File: src/rtl/fetch_stage_if.sv
// ============================================================================
// Module   : fetch_stage_if
// Brief    : Control, instruction-memory and IF/ID bundle of the fetch stage.
// Revision : 1.0  initial release
// ============================================================================
`default_nettype none

interface fetch_stage_if;
    logic       pc_write_en;
    logic       if_id_write_en;
    logic       inject_bubble;
    logic       inject_int;
    logic       branch_taken;
    logic [7:0] branch_target;
    logic [7:0] int_vector;
    logic [7:0] imem_addr;
    logic [7:0] imem_rdata;
    logic [7:0] if_id_instr;
    logic [3:0] opcode;
    logic [1:0] ra;
    logic [1:0] rb;
    logic [7:0] if_id_pc1;
    logic       if_id_valid;
    logic [7:0] imm;
    logic       imm_valid;
    logic [7:0] int_ret_pc;

    modport master (
        input  pc_write_en, if_id_write_en, inject_bubble, inject_int,
        input  branch_taken, branch_target, int_vector, imem_rdata,
        output imem_addr, if_id_instr, opcode, ra, rb, if_id_pc1,
        output if_id_valid, imm, imm_valid, int_ret_pc
    );

    modport slave (
        output pc_write_en, if_id_write_en, inject_bubble, inject_int,
        output branch_taken, branch_target, int_vector, imem_rdata,
        input  imem_addr, if_id_instr, opcode, ra, rb, if_id_pc1,
        input  if_id_valid, imm, imm_valid, int_ret_pc
    );
endinterface

`default_nettype wire

File: src/rtl/fetch_stage.sv
// ============================================================================
// Module   : fetch_stage
// Brief    : Instruction fetch: PC, IF/ID register, immediate and interrupt capture.
// Revision : 1.0  initial release
// ============================================================================
`default_nettype none

module fetch_stage #(
    parameter logic [7:0] RESET_VEC = 8'h00,
    parameter logic [7:0] NOP_INSTR = 8'h00
) (
    input  logic          clk,
    input  logic          rst,
    fetch_stage_if.master bus
);

    localparam logic [3:0] OPC_LDM = 4'd12;

    typedef enum logic [1:0] {
        S_RUN = 2'd0,
        S_IMM = 2'd1,
        S_INT = 2'd2
    } state_t;

    state_t     state_q, state_d;
    logic [7:0] pc_q, pc_d;
    logic [7:0] instr_q, instr_d;
    logic [7:0] pc1_q, pc1_d;
    logic       valid_q, valid_d;
    logic [7:0] imm_q, imm_d;
    logic       imm_valid_q, imm_valid_d;
    logic [7:0] int_ret_pc_q, int_ret_pc_d;
    logic [7:0] pc_inc;
    logic       imm_start;

    always_ff @(posedge clk or posedge rst) begin
        if (rst) begin
            state_q      <= S_RUN;
            pc_q         <= RESET_VEC;
            instr_q      <= NOP_INSTR;
            pc1_q        <= 8'h00;
            valid_q      <= 1'b0;
            imm_q        <= 8'h00;
            imm_valid_q  <= 1'b0;
            int_ret_pc_q <= 8'h00;
        end else begin
            state_q      <= state_d;
            pc_q         <= pc_d;
            instr_q      <= instr_d;
            pc1_q        <= pc1_d;
            valid_q      <= valid_d;
            imm_q        <= imm_d;
            imm_valid_q  <= imm_valid_d;
            int_ret_pc_q <= int_ret_pc_d;
        end
    end

    always_comb begin
        pc_inc = pc_q + 8'd1;

        if (bus.branch_taken)      pc_d = bus.branch_target;
        else if (bus.inject_int)   pc_d = bus.int_vector;
        else if (!bus.pc_write_en) pc_d = pc_q;
        else                       pc_d = pc_inc;

        instr_d = instr_q;
        pc1_d   = pc1_q;
        valid_d = valid_q;
        if (bus.branch_taken) begin
            instr_d = NOP_INSTR;
            valid_d = 1'b0;
        end else if (!bus.if_id_write_en) begin
            instr_d = instr_q;
        end else if (bus.inject_bubble || bus.inject_int) begin
            instr_d = NOP_INSTR;
            valid_d = 1'b0;
        end else begin
            instr_d = bus.imem_rdata;
            valid_d = 1'b1;
            pc1_d   = pc_inc;
        end
    end

    // Decode stalls IF/ID on an opcode-12 instruction so the byte now on the
    // memory bus can be captured as its immediate.
    assign imm_start = valid_q && (instr_q[7:4] == OPC_LDM) && !bus.if_id_write_en;

    always_comb begin
        state_d      = state_q;
        imm_d        = imm_q;
        imm_valid_d  = 1'b0;
        int_ret_pc_d = int_ret_pc_q;
        if (bus.branch_taken) begin
            state_d = S_RUN;
        end else if (bus.inject_int) begin
            int_ret_pc_d = pc_q;
            state_d      = S_INT;
        end else begin
            case (state_q)
                S_RUN: begin
                    if (imm_start) begin
                        imm_d       = bus.imem_rdata;
                        imm_valid_d = 1'b1;
                        state_d     = S_IMM;
                    end
                end
                S_IMM:   state_d = S_RUN;
                S_INT:   state_d = S_RUN;
                default: state_d = S_RUN;
            endcase
        end
    end

    assign bus.imem_addr   = pc_q;
    assign bus.if_id_instr = instr_q;
    assign bus.opcode      = instr_q[7:4];
    assign bus.ra          = instr_q[3:2];
    assign bus.rb          = instr_q[1:0];
    assign bus.if_id_pc1   = pc1_q;
    assign bus.if_id_valid = valid_q;
    assign bus.imm         = imm_q;
    assign bus.imm_valid   = imm_valid_q;
    assign bus.int_ret_pc  = int_ret_pc_q;

endmodule

`default_nettype wire

File: src/flat_wrapper.sv
// flat-port wrapper written by rule: the top's interface ports become plain ports
module fetch_stage_flat 
#(
    parameter logic [7:0] RESET_VEC = 8'h00,
    parameter logic [7:0] NOP_INSTR = 8'h00
)
  (clk, rst, bus_pc_write_en, bus_if_id_write_en, bus_inject_bubble, bus_inject_int, bus_branch_taken, bus_branch_target, bus_int_vector, bus_imem_rdata, bus_imem_addr, bus_if_id_instr, bus_opcode, bus_ra, bus_rb, bus_if_id_pc1, bus_if_id_valid, bus_imm, bus_imm_valid, bus_int_ret_pc);
  fetch_stage_if bus_i ();
  input  logic clk;
  input  logic rst;
  input wire logic [$bits(bus_i.pc_write_en)-1:0] bus_pc_write_en;
  input wire logic [$bits(bus_i.if_id_write_en)-1:0] bus_if_id_write_en;
  input wire logic [$bits(bus_i.inject_bubble)-1:0] bus_inject_bubble;
  input wire logic [$bits(bus_i.inject_int)-1:0] bus_inject_int;
  input wire logic [$bits(bus_i.branch_taken)-1:0] bus_branch_taken;
  input wire logic [$bits(bus_i.branch_target)-1:0] bus_branch_target;
  input wire logic [$bits(bus_i.int_vector)-1:0] bus_int_vector;
  input wire logic [$bits(bus_i.imem_rdata)-1:0] bus_imem_rdata;
  output wire logic [$bits(bus_i.imem_addr)-1:0] bus_imem_addr;
  output wire logic [$bits(bus_i.if_id_instr)-1:0] bus_if_id_instr;
  output wire logic [$bits(bus_i.opcode)-1:0] bus_opcode;
  output wire logic [$bits(bus_i.ra)-1:0] bus_ra;
  output wire logic [$bits(bus_i.rb)-1:0] bus_rb;
  output wire logic [$bits(bus_i.if_id_pc1)-1:0] bus_if_id_pc1;
  output wire logic [$bits(bus_i.if_id_valid)-1:0] bus_if_id_valid;
  output wire logic [$bits(bus_i.imm)-1:0] bus_imm;
  output wire logic [$bits(bus_i.imm_valid)-1:0] bus_imm_valid;
  output wire logic [$bits(bus_i.int_ret_pc)-1:0] bus_int_ret_pc;
  assign bus_i.pc_write_en = bus_pc_write_en;
  assign bus_i.if_id_write_en = bus_if_id_write_en;
  assign bus_i.inject_bubble = bus_inject_bubble;
  assign bus_i.inject_int = bus_inject_int;
  assign bus_i.branch_taken = bus_branch_taken;
  assign bus_i.branch_target = bus_branch_target;
  assign bus_i.int_vector = bus_int_vector;
  assign bus_i.imem_rdata = bus_imem_rdata;
  assign bus_imem_addr = bus_i.imem_addr;
  assign bus_if_id_instr = bus_i.if_id_instr;
  assign bus_opcode = bus_i.opcode;
  assign bus_ra = bus_i.ra;
  assign bus_rb = bus_i.rb;
  assign bus_if_id_pc1 = bus_i.if_id_pc1;
  assign bus_if_id_valid = bus_i.if_id_valid;
  assign bus_imm = bus_i.imm;
  assign bus_imm_valid = bus_i.imm_valid;
  assign bus_int_ret_pc = bus_i.int_ret_pc;
  fetch_stage #(.RESET_VEC(RESET_VEC), .NOP_INSTR(NOP_INSTR)) u_core (.clk(clk), .rst(rst), .bus(bus_i));
endmodule
File: config.mk
export PLATFORM = asap7
export DESIGN_NAME = fetch_stage_flat
export DESIGN_NICKNAME = d
export VERILOG_FILES = /design/src/rtl/fetch_stage_if.sv /design/src/rtl/fetch_stage.sv /design/src/flat_wrapper.sv
export SDC_FILE = /design/constraint.sdc
export NUM_CORES = 1
export LEC_CHECK = 0
export ABC_AREA = 1
export BUFFER_PORTS_ARGS = -buffer_cell BUFx4_ASAP7_75t_R
export CAP_MARGIN = 15
export CORE_MARGIN = 3
export CORE_UTILIZATION = 40
export CORNER = TC
export DETAILED_ROUTE_END_ITERATION = 12
export PLACE_DENSITY = 0.7
export SLEW_MARGIN = 30
export SYNTH_ARGS = -nofsm -noshare
export SYNTH_HDL_FRONTEND = slang
export SYNTH_SLANG_ARGS = --single-unit
File: constraint.sdc
# times in ps, capacitances in fF
create_clock -name clk -period 303 [get_ports clk]
set_clock_uncertainty 15 [all_clocks]
set_input_delay 45.45 -clock clk [delete_from_list [all_inputs] [get_ports clk]]
set_output_delay 45.45 -clock clk [all_outputs]
set_load 10 [all_outputs]
File: asap7_excerpts/config.mk
# Excerpt of asap7/config.mk
# A value set with ?= is a default, which the design's own settings replace.
export DONT_USE_CELLS          = *x1p*_ASAP7* *xp*_ASAP7*
export DONT_USE_CELLS          += SDF* ICG*
export IO_PLACER_H             ?= M4
export IO_PLACER_V             ?= M5
export PLACE_DENSITY ?= 0.60
export MIN_ROUTING_LAYER       ?= M2
export MIN_CLK_ROUTING_LAYER   ?= M4
export MAX_ROUTING_LAYER       ?= M7
File: asap7_excerpts/tech.lef
# Excerpt of asap7/lef/asap7_tech_1x_201209.lef
LAYER M2
  TYPE ROUTING ;
  DIRECTION HORIZONTAL ;
  WIDTH 0.018 ;
  PITCH 0.045 0.036 ;
END M2
LAYER M3
  TYPE ROUTING ;
  DIRECTION VERTICAL ;
  PITCH 0.036 ;
  WIDTH 0.018 ;
END M3
LAYER M4
  TYPE ROUTING ;
  DIRECTION HORIZONTAL ;
  PITCH 0.048 ;
  WIDTH 0.024 ;
END M4
LAYER M5
  TYPE ROUTING ;
  DIRECTION VERTICAL ;
  PITCH 0.048 ;
  WIDTH 0.024 ;
END M5
LAYER M6
  TYPE ROUTING ;
  DIRECTION HORIZONTAL ;
  PITCH 0.064 ;
  WIDTH 0.032 ;
END M6
LAYER M7
  TYPE ROUTING ;
  DIRECTION VERTICAL ;
  PITCH 0.064 ;
  WIDTH 0.032 ;
  TYPE ROUTING ;
  DIRECTION VERTICAL ;
END M7
# Excerpt of asap7/lef/asap7sc7p5t_28_R_1x_220121a.lef
SITE asap7sc7p5t
  CLASS CORE ;
  SIZE 0.054 BY 0.270 ;
END asap7sc7p5t
File: asap7_excerpts/setRC.tcl
# Excerpt of asap7/setRC.tcl
# Resistance in kohm and capacitance in fF, per um of wire. Final timing uses extracted values instead.
set_layer_rc -layer M2 -resistance 4.62311E-02 -capacitance 1.84542E-01
set_layer_rc -layer M3 -resistance 3.63251E-02 -capacitance 1.53955E-01
set_layer_rc -layer M4 -resistance 2.03083E-02 -capacitance 1.89434E-01
set_layer_rc -layer M5 -resistance 1.93005E-02 -capacitance 1.71593E-01
set_layer_rc -layer M6 -resistance 1.18619E-02 -capacitance 1.76146E-01
set_layer_rc -layer M7 -resistance 1.25311E-02 -capacitance 1.47030E-01
set_wire_rc -signal -resistance 3.23151E-02 -capacitance 1.73323E-01
set_wire_rc -clock -resistance 5.13971E-02 -capacitance 1.44549E-01
File: asap7_excerpts/cells.lib
/* Parts of the Liberty data used for synthesis and timing (excerpt, values as in the source).
   Cells: for some kinds of gate, the type with the most instances after synthesis (run 1). It also
   covers part of the worst setup path after synthesis (run 1). Delay tables are given for some arcs
   of that path, cut to the rows and columns near its slews and loads. All files have the units and
   conditions of the first. Everything else is left out. */
/* asap7/lib/NLDM/asap7sc7p5t_AO_RVT_TT_nldm_211120.lib.gz */
library (asap7sc7p5t_AO_RVT_TT_nldm_211120) {
  delay_model : table_lookup;
  capacitive_load_unit (1,ff);
  leakage_power_unit : "1pW";
  time_unit : "1ps";
  voltage_unit : "1V";
  nom_temperature : 25;
  nom_voltage : 0.7;
  operating_conditions (PVT_0P7V_25C) {
    process : 1;
    temperature : 25;
    voltage : 0.7;
  }
  lu_table_template (delay_template_7x7_x1) {
    variable_1 : input_net_transition;
    variable_2 : total_output_net_capacitance;
  }
  cell (AO21x1_ASAP7_75t_R) {
    area : 0.08748;
    leakage_power () {
      value : 121.333;
    }
    pin (Y) {
      direction : output;
      function : "(A1 * A2) + (B)";
    }
    pin (A1) {
      direction : input;
      capacitance : 0.556025;
    }
    pin (A2) {
      direction : input;
      capacitance : 0.57002;
    }
    pin (B) {
      direction : input;
      capacitance : 0.570737;
    }
  }
  cell (AOI21x1_ASAP7_75t_R) {
    area : 0.11664;
    pin (Y) {
      direction : output;
      function : "(!A1 * !B) + (!A2 * !B)";
      timing () {
        related_pin : "A2";
        timing_sense : negative_unate;
        timing_type : combinational;
        cell_rise (delay_template_7x7_x1) {
          index_1 ("5, 10, 20");
          index_2 ("0.36, 0.72, 1.44");
          values ( \
            "8.81627, 10.2534, 13.0825", \
            "10.205, 11.6247, 14.4887", \
            "12.4691, 14.1163, 17.1697" \
          );
        }
      }
    }
    pin (A1) {
      direction : input;
      capacitance : 1.11252;
    }
    pin (A2) {
      direction : input;
      capacitance : 0.963289;
    }
    pin (B) {
      direction : input;
      capacitance : 1.13437;
    }
  }
}
/* asap7/lib/NLDM/asap7sc7p5t_INVBUF_RVT_TT_nldm_220122.lib.gz */
library (asap7sc7p5t_INVBUF_RVT_TT_nldm_211120) {
  lu_table_template (delay_template_7x7_x1) {
    variable_1 : input_net_transition;
    variable_2 : total_output_net_capacitance;
  }
  cell (INVx1_ASAP7_75t_R) {
    area : 0.04374;
    leakage_power () {
      value : 51.1588;
    }
    pin (Y) {
      direction : output;
      function : "!A";
      timing () {
        related_pin : "A";
        timing_sense : negative_unate;
        timing_type : combinational;
        cell_rise (delay_template_7x7_x1) {
          index_1 ("40, 80");
          index_2 ("11.52, 23.04, 46.08");
          values ( \
            "62.513, 107.798, 198.791", \
            "77.9532, 123.03, 213.516" \
          );
        }
      }
    }
    pin (A) {
      direction : input;
      capacitance : 0.619928;
    }
  }
}
/* asap7/lib/NLDM/asap7sc7p5t_OA_RVT_TT_nldm_211120.lib.gz */
library (asap7sc7p5t_OA_RVT_TT_nldm_211120) {
  lu_table_template (delay_template_7x7_x1) {
    variable_1 : input_net_transition;
    variable_2 : total_output_net_capacitance;
  }
  cell (OAI21x1_ASAP7_75t_R) {
    area : 0.11664;
    pin (Y) {
      direction : output;
      function : "(!A1 * !A2) + (!B)";
      timing () {
        related_pin : "A2";
        timing_sense : negative_unate;
        timing_type : combinational;
        cell_fall (delay_template_7x7_x1) {
          index_1 ("20, 40, 80");
          index_2 ("0.72, 1.44, 2.88");
          values ( \
            "11.1191, 13.4981, 17.8524", \
            "14.0621, 16.9359, 21.9755", \
            "17.9028, 21.7487, 28.0838" \
          );
        }
      }
    }
    pin (A1) {
      direction : input;
      capacitance : 1.1124;
    }
    pin (A2) {
      direction : input;
      capacitance : 0.952497;
    }
    pin (B) {
      direction : input;
      capacitance : 1.25069;
    }
  }
}
/* asap7/lib/NLDM/asap7sc7p5t_SEQ_RVT_TT_nldm_220123.lib */
library (asap7sc7p5t_SEQ_RVT_TT_nldm_220123) {
  lu_table_template (delay_template_7x7) {
    variable_1 : input_net_transition;
    variable_2 : total_output_net_capacitance;
  }
  cell (DFFASRHQNx1_ASAP7_75t_R) {
    area : 0.37908;
    leakage_power () {
      value : 288.555;
    }
    pin (QN) {
      direction : output;
      function : "IQN";
      timing () {
        related_pin : "CLK";
        timing_sense : non_unate;
        timing_type : rising_edge;
        cell_fall (delay_template_7x7) {
          index_1 ("5, 10");
          index_2 ("2.88, 5.76");
          values ( \
            "67.2161, 80.6453", \
            "68.9454, 82.3745" \
          );
        }
      }
    }
    pin (CLK) {
      direction : input;
      capacitance : 0.462899;
    }
    pin (D) {
      direction : input;
      capacitance : 0.561679;
    }
    pin (RESETN) {
      direction : input;
      capacitance : 0.73979;
    }
    pin (SETN) {
      direction : input;
      capacitance : 1.07945;
    }
    ff (IQN,IQNN) {
      clear : "!SETN";
      clocked_on : "CLK";
      next_state : "!D";
      preset : "!RESETN";
    }
  }
}
/* asap7/lib/NLDM/asap7sc7p5t_SIMPLE_RVT_TT_nldm_211120.lib.gz */
library (asap7sc7p5t_SIMPLE_RVT_TT_nldm_211120) {
  lu_table_template (delay_template_7x7_x1) {
    variable_1 : input_net_transition;
    variable_2 : total_output_net_capacitance;
  }
  cell (NAND2x1_ASAP7_75t_R) {
    area : 0.08748;
    leakage_power () {
      value : 91.2355;
    }
    pin (Y) {
      direction : output;
      function : "(!A) + (!B)";
      timing () {
        related_pin : "A";
        timing_sense : negative_unate;
        timing_type : combinational;
        cell_fall (delay_template_7x7_x1) {
          index_1 ("80, 160, 320");
          index_2 ("0.72, 1.44");
          values ( \
            "16.2852, 20.5129", \
            "19.0939, 25.0875", \
            "19.7212, 28.5903" \
          );
        }
      }
    }
    pin (A) {
      direction : input;
      capacitance : 0.990183;
    }
    pin (B) {
      direction : input;
      capacitance : 0.990331;
    }
  }
  cell (NOR2x1_ASAP7_75t_R) {
    area : 0.08748;
    leakage_power () {
      value : 82.0628;
    }
    pin (Y) {
      direction : output;
      function : "(!A * !B)";
    }
    pin (A) {
      direction : input;
      capacitance : 1.00136;
    }
    pin (B) {
      direction : input;
      capacitance : 1.01718;
    }
  }
  cell (NOR3x1_ASAP7_75t_R) {
    area : 0.16038;
    pin (Y) {
      direction : output;
      function : "(!A * !B * !C)";
      timing () {
        related_pin : "B";
        timing_sense : negative_unate;
        timing_type : combinational;
        cell_rise (delay_template_7x7_x1) {
          index_1 ("10, 20, 40");
          index_2 ("1.44, 2.88");
          values ( \
            "15.692, 21.4323", \
            "18.3247, 24.1091", \
            "22.1281, 28.8839" \
          );
        }
      }
    }
    pin (A) {
      direction : input;
      capacitance : 1.31584;
    }
    pin (B) {
      direction : input;
      capacitance : 1.27821;
    }
    pin (C) {
      direction : input;
      capacitance : 1.2352;
    }
  }
}
**Use of the excerpt's cells after synthesis (run 1)**

Cells by type:

| cell | count | total area (um^2) |
|---|---|---|
| INVx1 | 49 | 2.143 |
| DFFASRHQNx1 | 44 | 16.680 |
| NOR2x1 | 29 | 2.537 |
| NAND2x1 | 19 | 1.662 |
| AO21x1 | 18 | 1.575 |
| OAI21x1 | 16 | 1.866 |
| AOI21x1 | 9 | 1.050 |
| NOR3x1 | 2 | 0.321 |
| other types (21) | 73 | 8.748 |
| total | 259 | 36.581 |

**Slew, load and delay along the worst setup path after synthesis (run 1)**

OpenSTA, ideal clock, no wires.

- Path kind: register -> register
- Launch clock arrival: 0.0 ps

Arcs:

| cell | pins | transitions | slew at the input (ps) | load (fF) | arc delay (ps) |
|---|---|---|---|---|---|
| DFFASRHQNx1 | CLK -> QN | rise -> fall | 0.0 | 3.83 | 69.9 |
| INVx1 | A -> Y | fall -> rise | 44.2 | 12.52 | 68.1 |
| NAND2x1 | A -> Y | rise -> fall | 112.9 | 1.28 | 21.3 |
| NOR3x1 | B -> Y | fall -> rise | 24.1 | 1.90 | 21.0 |
| OAI21x1 | A2 -> Y | rise -> fall | 32.3 | 0.96 | 13.8 |
| AOI21x1 | A2 -> Y | fall -> rise | 15.1 | 0.56 | 12.2 |

- Data arrival time: 206.4 ps
- Data required time: 260.9 ps
- Path slack: 54.5 ps

==> results.ini, run 1 <==
[worst_hold_path]
min_path_type = in2reg

[sta]
finalSetupViolations = 0
grt_setup_unrepaired = false
tightestPinTransition_ps = 198
fmax_ghz = 3.59
finalHoldViolations = 0
final.setup.tns_ps = 0
slew_headroom_pct = 38.2
finalCriticalPeriod_ps = 278
finalCritPeriodShare_pct = 91.8
drv_slew = 0

[logic_synthesis]
synth_area_leaders = DFFASRHQNx1, NOR2x1, INVx1, OAI21x1, NAND2x1
synthTopCellsByCount = INVx1, DFFASRHQNx1, NOR2x1
async_flop_share_pct = 100
synth_top_cell_by_area = DFFASRHQNx1
synth_flop_cell = DFFASRHQNx1
yosysMostFrequentCell = INVx1
yosys.cell_types.count = 29
synth_xor_area_share_pct = 1.32
synth_top_area_share_pct = 45.6
synth_simple_gate_area_share_pct = 23.8
ys_seq_area_share_pct = 45.6
yosysWarnings = 1
synth_compound_area_share_pct = 17.7
synth_comb_area_leader = simple AND/OR/NAND/NOR gates
postSynthAreaPerCell_um2 = 0.141
netlist_area_um2 = 36.6
syn_inst = 259
synth-seq-cells = 44
synthAdderAreaFrac_pct = 0

[layout]
stdcell_area_um2 = 48.5
fillCellCount = 509
diodes = 0
layout-drive-gt1-share_pct = 32.8
area_growth_syn_to_layout_pct = 32.6
layout.nets = 417

[floorplanning]
core_region_area_um2 = 87.2
die_x_um = 15.6
fp.dieArea_um2 = 242
rows = 34
start_util_pct = 41.9
io_pins = 81
die_h_um = 15.6

[clocking]
cts_root_buf = BUFx2
clockBufferDepth = 2
cts-htree-levels = 2
cts_tree = done
numCtsBuffers = 5
clk_pin_slew_worst_paths_ps = 39
cts_resized = 0
worstSkewPairLatency_ps = 55
cts.sinks = 44

[critical_path]
cp_max_fo = 4
arrival_ps = 218
crit_required_ps = 243
critPathLaunchType = register
end_kind = output pin
setup.worst_path.class = reg2out

[global_routing]
grt_pass1_wl_mm = 1.36
grt_pass1_vias = 2474
grt_usage_pct = 4.43
grt_start_max_net_pins = 45
globalRouteOverflowTotal = 0

[drt]
first_pass_iters = 2
drtIter0Drc = 58
m4_length_um = 112
ant_nets = 0
post_drt_wl_per_cell_um = 1.95
drc = 0
avgViaCountPerCell = 5.63
wl_m2_um = 284
highest_layer = M5
drt-total-wl_um = 885
wl_m3_um = 397
vias = 2562

[placed_design]
dp_hpwl_um = 757
place_area_um2 = 47.2
portBuffers = 80
gp_congestion = 0.542

[pwr]
powerDensity_nw_per_um2 = 9320
max-vdd-ir-drop_v = 0.00249
p_leak_uw = 0.0349

[status]
status = completed

[job]
max_cap_viol_count = 0

[state kept, by name (all words and copies together), names as in the netlist]
signal and flops:
u_core.state_q 2, u_core.bus.imm 8, u_core.bus.int_ret_pc 8, u_core.bus.if_id_valid 1, u_core.bus.imem_addr 8, u_core.bus.if_id_pc1 8, u_core.bus.if_id_instr 8, u_core.bus.imm_valid 1
[per-layer routing]
metal | global-route usage, % | vias to the layer above
M4 | 2.84 | 69
M5 | 2.77 | 0
M7 | 0 | -
M1 | - | 1009
M3 | 8.48 | 145
M2 | 7.76 | 1339
M6 | 0 | 0
[layout by cell type (no fill, tap or decap), drive strengths merged]
cell       instances
BUF              102
DFFASRHQN         44
AOI21              9
INV               51
NAND3             10
AOI22              1
XOR2               3
OAI21             16
AND3              11
AOI211             5
AO21              22
NAND2             20
OA21               1
NOR3               2
AO22               2
AND2               9
AND4               1
TIEHI             44
AOI221             1
NOR2              33
[layout make-up]
class,instances,area (µm²),share of cell area [%]
clock buffer,8,0.685,1.41
tap,68,1.98,4.09
inverter,51,2.29,4.72
timing repair buffer,94,9.26,19.1
sequential,44,16.7,34.4
tie,44,1.92,3.97
multi-input combinational,146,15.7,32.3
[path summary, 6_finish.rpt]
check	startpoint	end	slack, ps	depth (start not counted)
worst max-delay path	u_core.bus.imem_addr[1]$_DFFE_PP0P_	bus_imem_addr[1]	25	2
worst min-delay path	bus_int_vector[4]	u_core.bus.imem_addr[4]$_DFFE_PP0P_	2	3
worst max register to register	u_core.bus.imem_addr[1]$_DFFE_PP0P_	u_core.bus.imem_addr[5]$_DFFE_PP0P_	61	6
worst min register to register	u_core.bus.if_id_pc1[4]$_DFFE_PP0P_	u_core.bus.if_id_pc1[4]$_DFFE_PP0P_	39	1
max in group asynchronous	rst	u_core.bus.int_ret_pc[3]$_DFFE_PP0P_	205	2
min in group asynchronous	rst	u_core.bus.if_id_pc1[3]$_DFFE_PP0P_	18	2
[critical path, cell delays in order (launching register included)]
cell and delay, ps:
DFFASRHQNx1 88, INVx1 32, BUFx4 43
[timing repair]
action,4_1_cts,5_1_grt
endpoints found under the hold margin,6,3
setup buffers,0,0
hold buffers,6,3
[report_power, final]
group	switching (µW)	internal (µW)	leakage (µW)	total [µW]
sequential	15.2	146	0.00705	161
combinational	133	71.2	0.0272	204
clock	52.9	34.3	0.000716	87.2
total	201	251	0.0349	452
[kinds of logic (layout without fill, tap and decap cells)]
| kind of cell | Yosys count | count (layout) |
|---|---|---|
| AOI/OAI and AO/OA | 57 | 57 |
| xor gates and xnor gates | 3 | 3 |
| buffers and inverters | 68 | 153 |
| DFF | 44 | 44 |
| other | 1 | 44 |
| and+or+nand+nor | 86 | 86 |
[through the flow]
step / utilization (%) / worst slack, ps / cells / power [µW] / hold WS [ps]
after global routing: 55.6 / 12.8 / 455 / 470 / 0.255
after global placement: 54.0 / 51.8 / 438 / 369 / 41.8
after CTS: 55.3 / 21.2 / 452 / 457 / 0.139
after floorplan: - / 54.5 / 302 / 314 / 39.2
after detailed placement: 54.0 / 46.6 / 438 / 370 / 41.9
final: 55.6 / 24.8 / 455 / 452 / 1.78
No activity file was read; power rests on OpenSTA's default activity.
==> inputs of run 2 (changes only) <==
- CELL_PAD_IN_SITES_DETAIL_PLACEMENT: default -> 0
- CELL_PAD_IN_SITES_GLOBAL_PLACEMENT: default -> 1
- PLACE_DENSITY: 0.7 -> 0.84
==> results.ini, run 2 (synthesis results as in run 1) <==
[sta]
worst_slack_ps = 20.0  ; -4.73 ps
drv_slew = 0  ; unchanged
slew_headroom_pct = 37.7  ; -0.57 points
tightestPinTransition_ps = 199  ; +1.82 ps
finalSetupViolations = 0  ; unchanged
final.setup.tns_ps = 0  ; unchanged
grt_setup_unrepaired = false
finalHoldViolations = 0  ; unchanged
finalCritPeriodShare_pct = 93.4  ; +1.6 points
fmax_ghz = 3.53  ; -1.7%
finalCriticalPeriod_ps = 283  ; +4.73 ps

[pwr]
powerDensity_nw_per_um2 = 9330  ; about the same
p_leak_uw = 0.0347  ; -0.55%
power.net_switching_uw = 200  ; -0.41%
power_frac_seq_pct = 35.7  ; about the same
internal-power_uw = 251  ; -0.31%
max-vdd-ir-drop_v = 0.00297  ; +19%
swShare_pct = 44.4  ; about the same
combPwrFrac_pct = 45.1  ; about the same
clkPwrFrac_pct = 19.2  ; about the same

[placed_design]
dp_cells = 437  ; -0.23%
portBuffers = 80  ; unchanged
place_area_um2 = 47.1  ; -0.19%
place_ws_ps = 50.9  ; +4.25 ps
gp_congestion = 0.544  ; +0.35%
dp_hpwl_um = 732  ; -3.2%

[floorplanning]
die_h_um = 15.6  ; unchanged
rows = 34  ; unchanged
io_pins = 81  ; unchanged
fp.dieArea_um2 = 242  ; unchanged
die_x_um = 15.6  ; unchanged
core_region_area_um2 = 87.2  ; unchanged
start_util_pct = 41.9  ; unchanged

[global_routing]
use_m3_pct = 8.38  ; -0.097 points
grt_pass1_wl_mm = 1.37  ; +1.0%
grt_use_m4_pct = 2.71  ; -0.13 points
globalRouteOverflowTotal = 0  ; unchanged
gr-usage-m2_pct = 8.26  ; +0.50 points
grt_start_max_net_pins = 45  ; unchanged
grt_pass1_vias = 2447  ; -1.1%
top_usage_layer = M3
grt_usage_pct = 4.49  ; +0.066 points

[layout]
fillCellCount = 491  ; -3.5%
layout-drive-gt1-share_pct = 32.3  ; -0.52 points
mostFrequentLayoutCells = BUFx4, INVx1, DFFASRHQNx1, TIEHIx1, NOR2x1
stdcell_area_um2 = 48.3  ; -0.42%
area_growth_syn_to_layout_pct = 32.0
layout.nets = 415  ; -0.48%
final_util_pct = 55.3  ; -0.23 points
layout_commonest_cell = BUFx4
diodes = 0  ; unchanged
stdcell_count = 452  ; -0.66%

[critical_path]
reg2reg_to = u_core.bus.imm[3]$_DFFE_PP0P_
critPathMaxStageDelay_ps = 84  ; -4 ps
setup.worst_path.class = reg2out
ff2ff_path_depth = 4  ; -2
cp_cell_sequence = INVx1 > BUFx4
arrival_ps = 223  ; +5 ps
end_kind = output pin
critPathLaunchType = register
r2r_slack_ps = 60  ; about the same
cp_slowest_cell = DFFASRHQNx1
cp_max_fo = 4  ; unchanged
r2r_start = u_core.bus.if_id_valid$_DFFE_PP0P_
crit_required_ps = 243  ; about the same

[worst_hold_path]
min_from = bus_int_vector[4]
whs_path_depth = 3  ; unchanged
worstHoldEndpoint = u_core.bus.imem_addr[4]$_DFFE_PP0P_
min_path_type = in2reg

[drt]
drtIter0Drc = 50  ; -14%
ant_nets = 0  ; unchanged
first_pass_iters = 3  ; +1
drt-total-wl_um = 892  ; +0.79%
avgViaCountPerCell = 5.74  ; +2.0%
vias = 2595  ; +1.3%
post_drt_wl_per_cell_um = 1.97  ; +1.5%
drc = 0  ; unchanged

[clocking]
cts.sinks = 44  ; unchanged
clk_pin_slew_worst_paths_ps = 39  ; about the same
clockBufferDepth = 2  ; unchanged
worstSkewPairLatency_ps = 55  ; about the same
cts_resized = 0  ; unchanged
cts_root_buf = BUFx2
cts_tree = done
numCtsBuffers = 5  ; unchanged
cts-htree-levels = 2  ; unchanged

[job]
max_cap_viol_count = 0  ; unchanged

[status]
status = completed

run 2: changes by cell type in the layout (fill, tap and decap cells not counted):
cell	delta
BUFx10	+1
BUFx2	-2
BUFx3	-1
BUFx8	-1
run 2: cell type report:
type / instances / area (µm²) / share of cell area, %
sequential: 44 / 16.7 / 34.5
clock buffer: 7 / 0.642 / 1.33
tie: 44 / 1.92 / 3.99
inverter: 51 / 2.29 / 4.74
tap: 68 / 1.98 / 4.11
timing repair buffer: 92 / 9.10 / 18.8
multi-input combinational: 146 / 15.7 / 32.5
run 2: power by group through the flow:
stage          combinational [µW]  sequential [µW]  clock (µW)
2_1_floorplan                 151              164           0
3_3_place_gp                  203              166           0
3_5_place_dp                  204              165           0
4_1_cts                       205              161        87.6
5_1_grt                       213              163        91.8
6_report                      203              161        86.3
run 2: worst max-delay path by stage:
stage,start,to,depth (start not counted)
after CTS,u_core.bus.imem_addr[2]$_DFFE_PP0P_,bus_imem_addr[2],2
after global placement,bus_branch_taken,u_core.bus.imm[1]$_DFFE_PP0P_,6
after detailed placement,bus_branch_taken,u_core.bus.if_id_pc1[5]$_DFFE_PP0P_,6
after global routing,u_core.bus.imem_addr[2]$_DFFE_PP0P_,bus_imem_addr[2],2
final,u_core.bus.imem_addr[2]$_DFFE_PP0P_,bus_imem_addr[2],2
after floorplan,u_core.bus.imem_addr[2]$_DFFE_PP0P_,u_core.bus.imem_addr[7]$_DFFE_PP0P_,5
run 2: routing by layer:
metal / routed length [µm] / up-vias
M5: 92 / 0
M6: 0 / 0
M4: 120 / 65
M1: - / 1004
M3: 391 / 167
M2: 288 / 1359
M7: 0 / -
run 2: timing repair:
action | in CTS | in global routing
hold endpoints to repair | 5 | 3
hold buffers | 5 | 3
endpoints found under the setup margin | 0 | 0
setup buffers | 0 | 0
run 2: critical path, delay by kind of cell, from the launching register on:
kind	cells	cell delay (ps)
buffers and inverters	2	82
flip-flops	1	84
run 2: through the flow:
stage                     hold slack, ps  power (µW)
after floorplan                     39.2         314
after global placement              42.1         369
final                               2.60         450
after global routing              0.0760         467
after CTS                         0.0962         454
after detailed placement            42.5         369
==> inputs of run 3 (changes only) <==
- CORE_MARGIN: 3 -> default
- GPL_TIMING_DRIVEN: default -> 0
==> results.ini, run 3 (synthesis results as in run 1) <==
[status]
status = completed

[critical_path]
crit_required_ps = 243  ; about the same
critPathLaunchType = register
setup.worst_path.class = reg2out
cp_max_fo = 4  ; unchanged
r2r_slack_ps = 59  ; about the same
end_kind = output pin
arrival_ps = 222  ; about the same

[layout]
layout_commonest_cell = BUFx4
mostFrequentLayoutCells = BUFx4, INVx1, DFFASRHQNx1, TIEHIx1, NOR2x1
fillCellCount = 508  ; +3.5%
area_growth_syn_to_layout_pct = 38.5
layout-drive-gt1-share_pct = 35.6  ; +3.4 points
diodes = 0  ; unchanged
stdcell_area_um2 = 50.7  ; +4.9%
stdcell_count = 474  ; +4.9%
layout.nets = 434  ; +4.6%

[global_routing]
grt_pass1_wl_mm = 1.20  ; -12%
grt_pass1_vias = 2521  ; +3.0%
globalRouteOverflowTotal = 0  ; unchanged
grt_start_max_net_pins = 18  ; -60%
grt_usage_pct = 6.94  ; +2.5 points

[pwr]
powerDensity_nw_per_um2 = 9020  ; -3.3%
p_leak_uw = 0.0386  ; +11%
finalPower_uw = 457  ; +1.4%
max-vdd-ir-drop_v = 0.00283  ; -4.7%

[placed_design]
dp_hpwl_um = 611  ; -17%
portBuffers = 80  ; unchanged
place_area_um2 = 49.1  ; +4.3%
dp_cells = 454  ; +3.9%
gp_congestion = 0.538  ; -1.1%

[worst_hold_path]
min_path_type = in2reg

[drt]
drtIter0Drc = 13  ; -74%
vias = 2612  ; +0.66%
first_pass_iters = 4  ; +1
highest_layer = M5
wl_m3_um = 356  ; -9.0%
m4_length_um = 44  ; -63%
wl_m2_um = 284  ; -1.4%
drc = 0  ; unchanged
ant_nets = 0  ; unchanged
avgViaCountPerCell = 5.51  ; -4.0%
post_drt_wl_per_cell_um = 1.57  ; -20%
drt-total-wl_um = 746  ; -16%

[sta]
slew_headroom_pct = 64.2  ; +27 points
fmax_ghz = 3.55  ; +0.34%
final.setup.tns_ps = 0  ; unchanged
drv_slew = 0  ; unchanged
finalHoldViolations = 0  ; unchanged
finalCriticalPeriod_ps = 282  ; -0.947 ps
finalSetupViolations = 0  ; unchanged
finalCritPeriodShare_pct = 93.1  ; -0.31 points
grt_setup_unrepaired = false
tightestPinTransition_ps = 114  ; -85.0 ps

[floorplanning]
rows = 35  ; +2.9%
io_pins = 81  ; unchanged
die_x_um = 11.6  ; -26%
die_h_um = 11.6  ; -26%
core_region_area_um2 = 89.8  ; +2.9%
start_util_pct = 40.7  ; -1.2 points
fp.dieArea_um2 = 134  ; -45%

[clocking]
cts.sinks = 44  ; unchanged
numCtsBuffers = 5  ; unchanged
cts_root_buf = BUFx2
postCtsSetupBuffers = 0  ; unchanged
cts-htree-levels = 2  ; unchanged
clk_pin_slew_worst_paths_ps = 38  ; about the same
cts_tree = done
clockBufferDepth = 2  ; unchanged
worstSkewPairLatency_ps = 54  ; about the same

[job]
max_cap_viol_count = 0  ; unchanged

## run 3: changes by cell type in the layout (fill, tap and decap cells not counted)
cell	delta
BUFx3	-2
BUFx6f	+3
BUFx2	+14
BUFx8	+1
BUFx10	+1
BUFx4f	+1
BUFx12f	+2
## run 3: worst max-delay path, stage by stage, from the launching register on
cell and delay (ps):
DFFASRHQNx1 84, INVx1 36, BUFx4 46
## run 3: per-stage QoR
stage                     utilization, %  hold slack [ps]  setup WS (ps)
final                               56.4             5.07           21.0
after global routing                56.4             2.19           10.4
after CTS                           56.0          0.00701           17.7
after detailed placement            54.7             42.5           49.3
after global placement              54.2             41.8           49.4
after floorplan                        -             39.2           54.5
## run 3: report_power, final
part | internal [µW] | switching [µW] | total, µW
clock network | 34.3 | 52.6 | 86.8
registers | 146 | 14.9 | 161
logic | 76.3 | 133 | 209
## run 3: routing by layer
metal	GRT usage [%]	up-vias
M7	0	-
M6	0	0
M5	3.73	0
M4	2.11	67
M3	13.3	125
M2	15.2	1377
M1	-	1043
## run 3: timing repair
action | 4_1_cts | 5_1_grt
hold buffers | 7 | 5
resized for setup | 0 | 0
hold endpoints to repair | 22 | 5
## run 3: worst paths after layout
path / startpoint / to / depth (start not counted)
max: u_core.bus.imem_addr[2]$_DFFE_PP0P_ / bus_imem_addr[2] / 2
max in group asynchronous: rst / u_core.bus.int_ret_pc[1]$_DFFE_PP0P_ / 5
min in group asynchronous: rst / u_core.bus.if_id_instr[0]$_DFFE_PP0P_ / 3
min reg2reg: u_core.bus.if_id_pc1[7]$_DFFE_PP0P_ / u_core.bus.if_id_pc1[7]$_DFFE_PP0P_ / 1
max reg2reg: u_core.bus.imem_addr[1]$_DFFE_PP0P_ / u_core.bus.imem_addr[5]$_DFFE_PP0P_ / 6
min: bus_int_vector[6] / u_core.bus.imem_addr[6]$_DFFE_PP0P_ / 3
## run 3: final cells by class
class | count | area, µm² | area share (%)
buffer | 17 | 1.91 | 3.77
clock buffer | 8 | 0.685 | 1.35
inverter | 51 | 2.29 | 4.52
multi-input combinational | 146 | 15.7 | 30.9
sequential | 44 | 16.7 | 32.9
tap | 70 | 2.04 | 4.03
tie | 44 | 1.92 | 3.80
timing repair buffer | 94 | 9.45 | 18.7
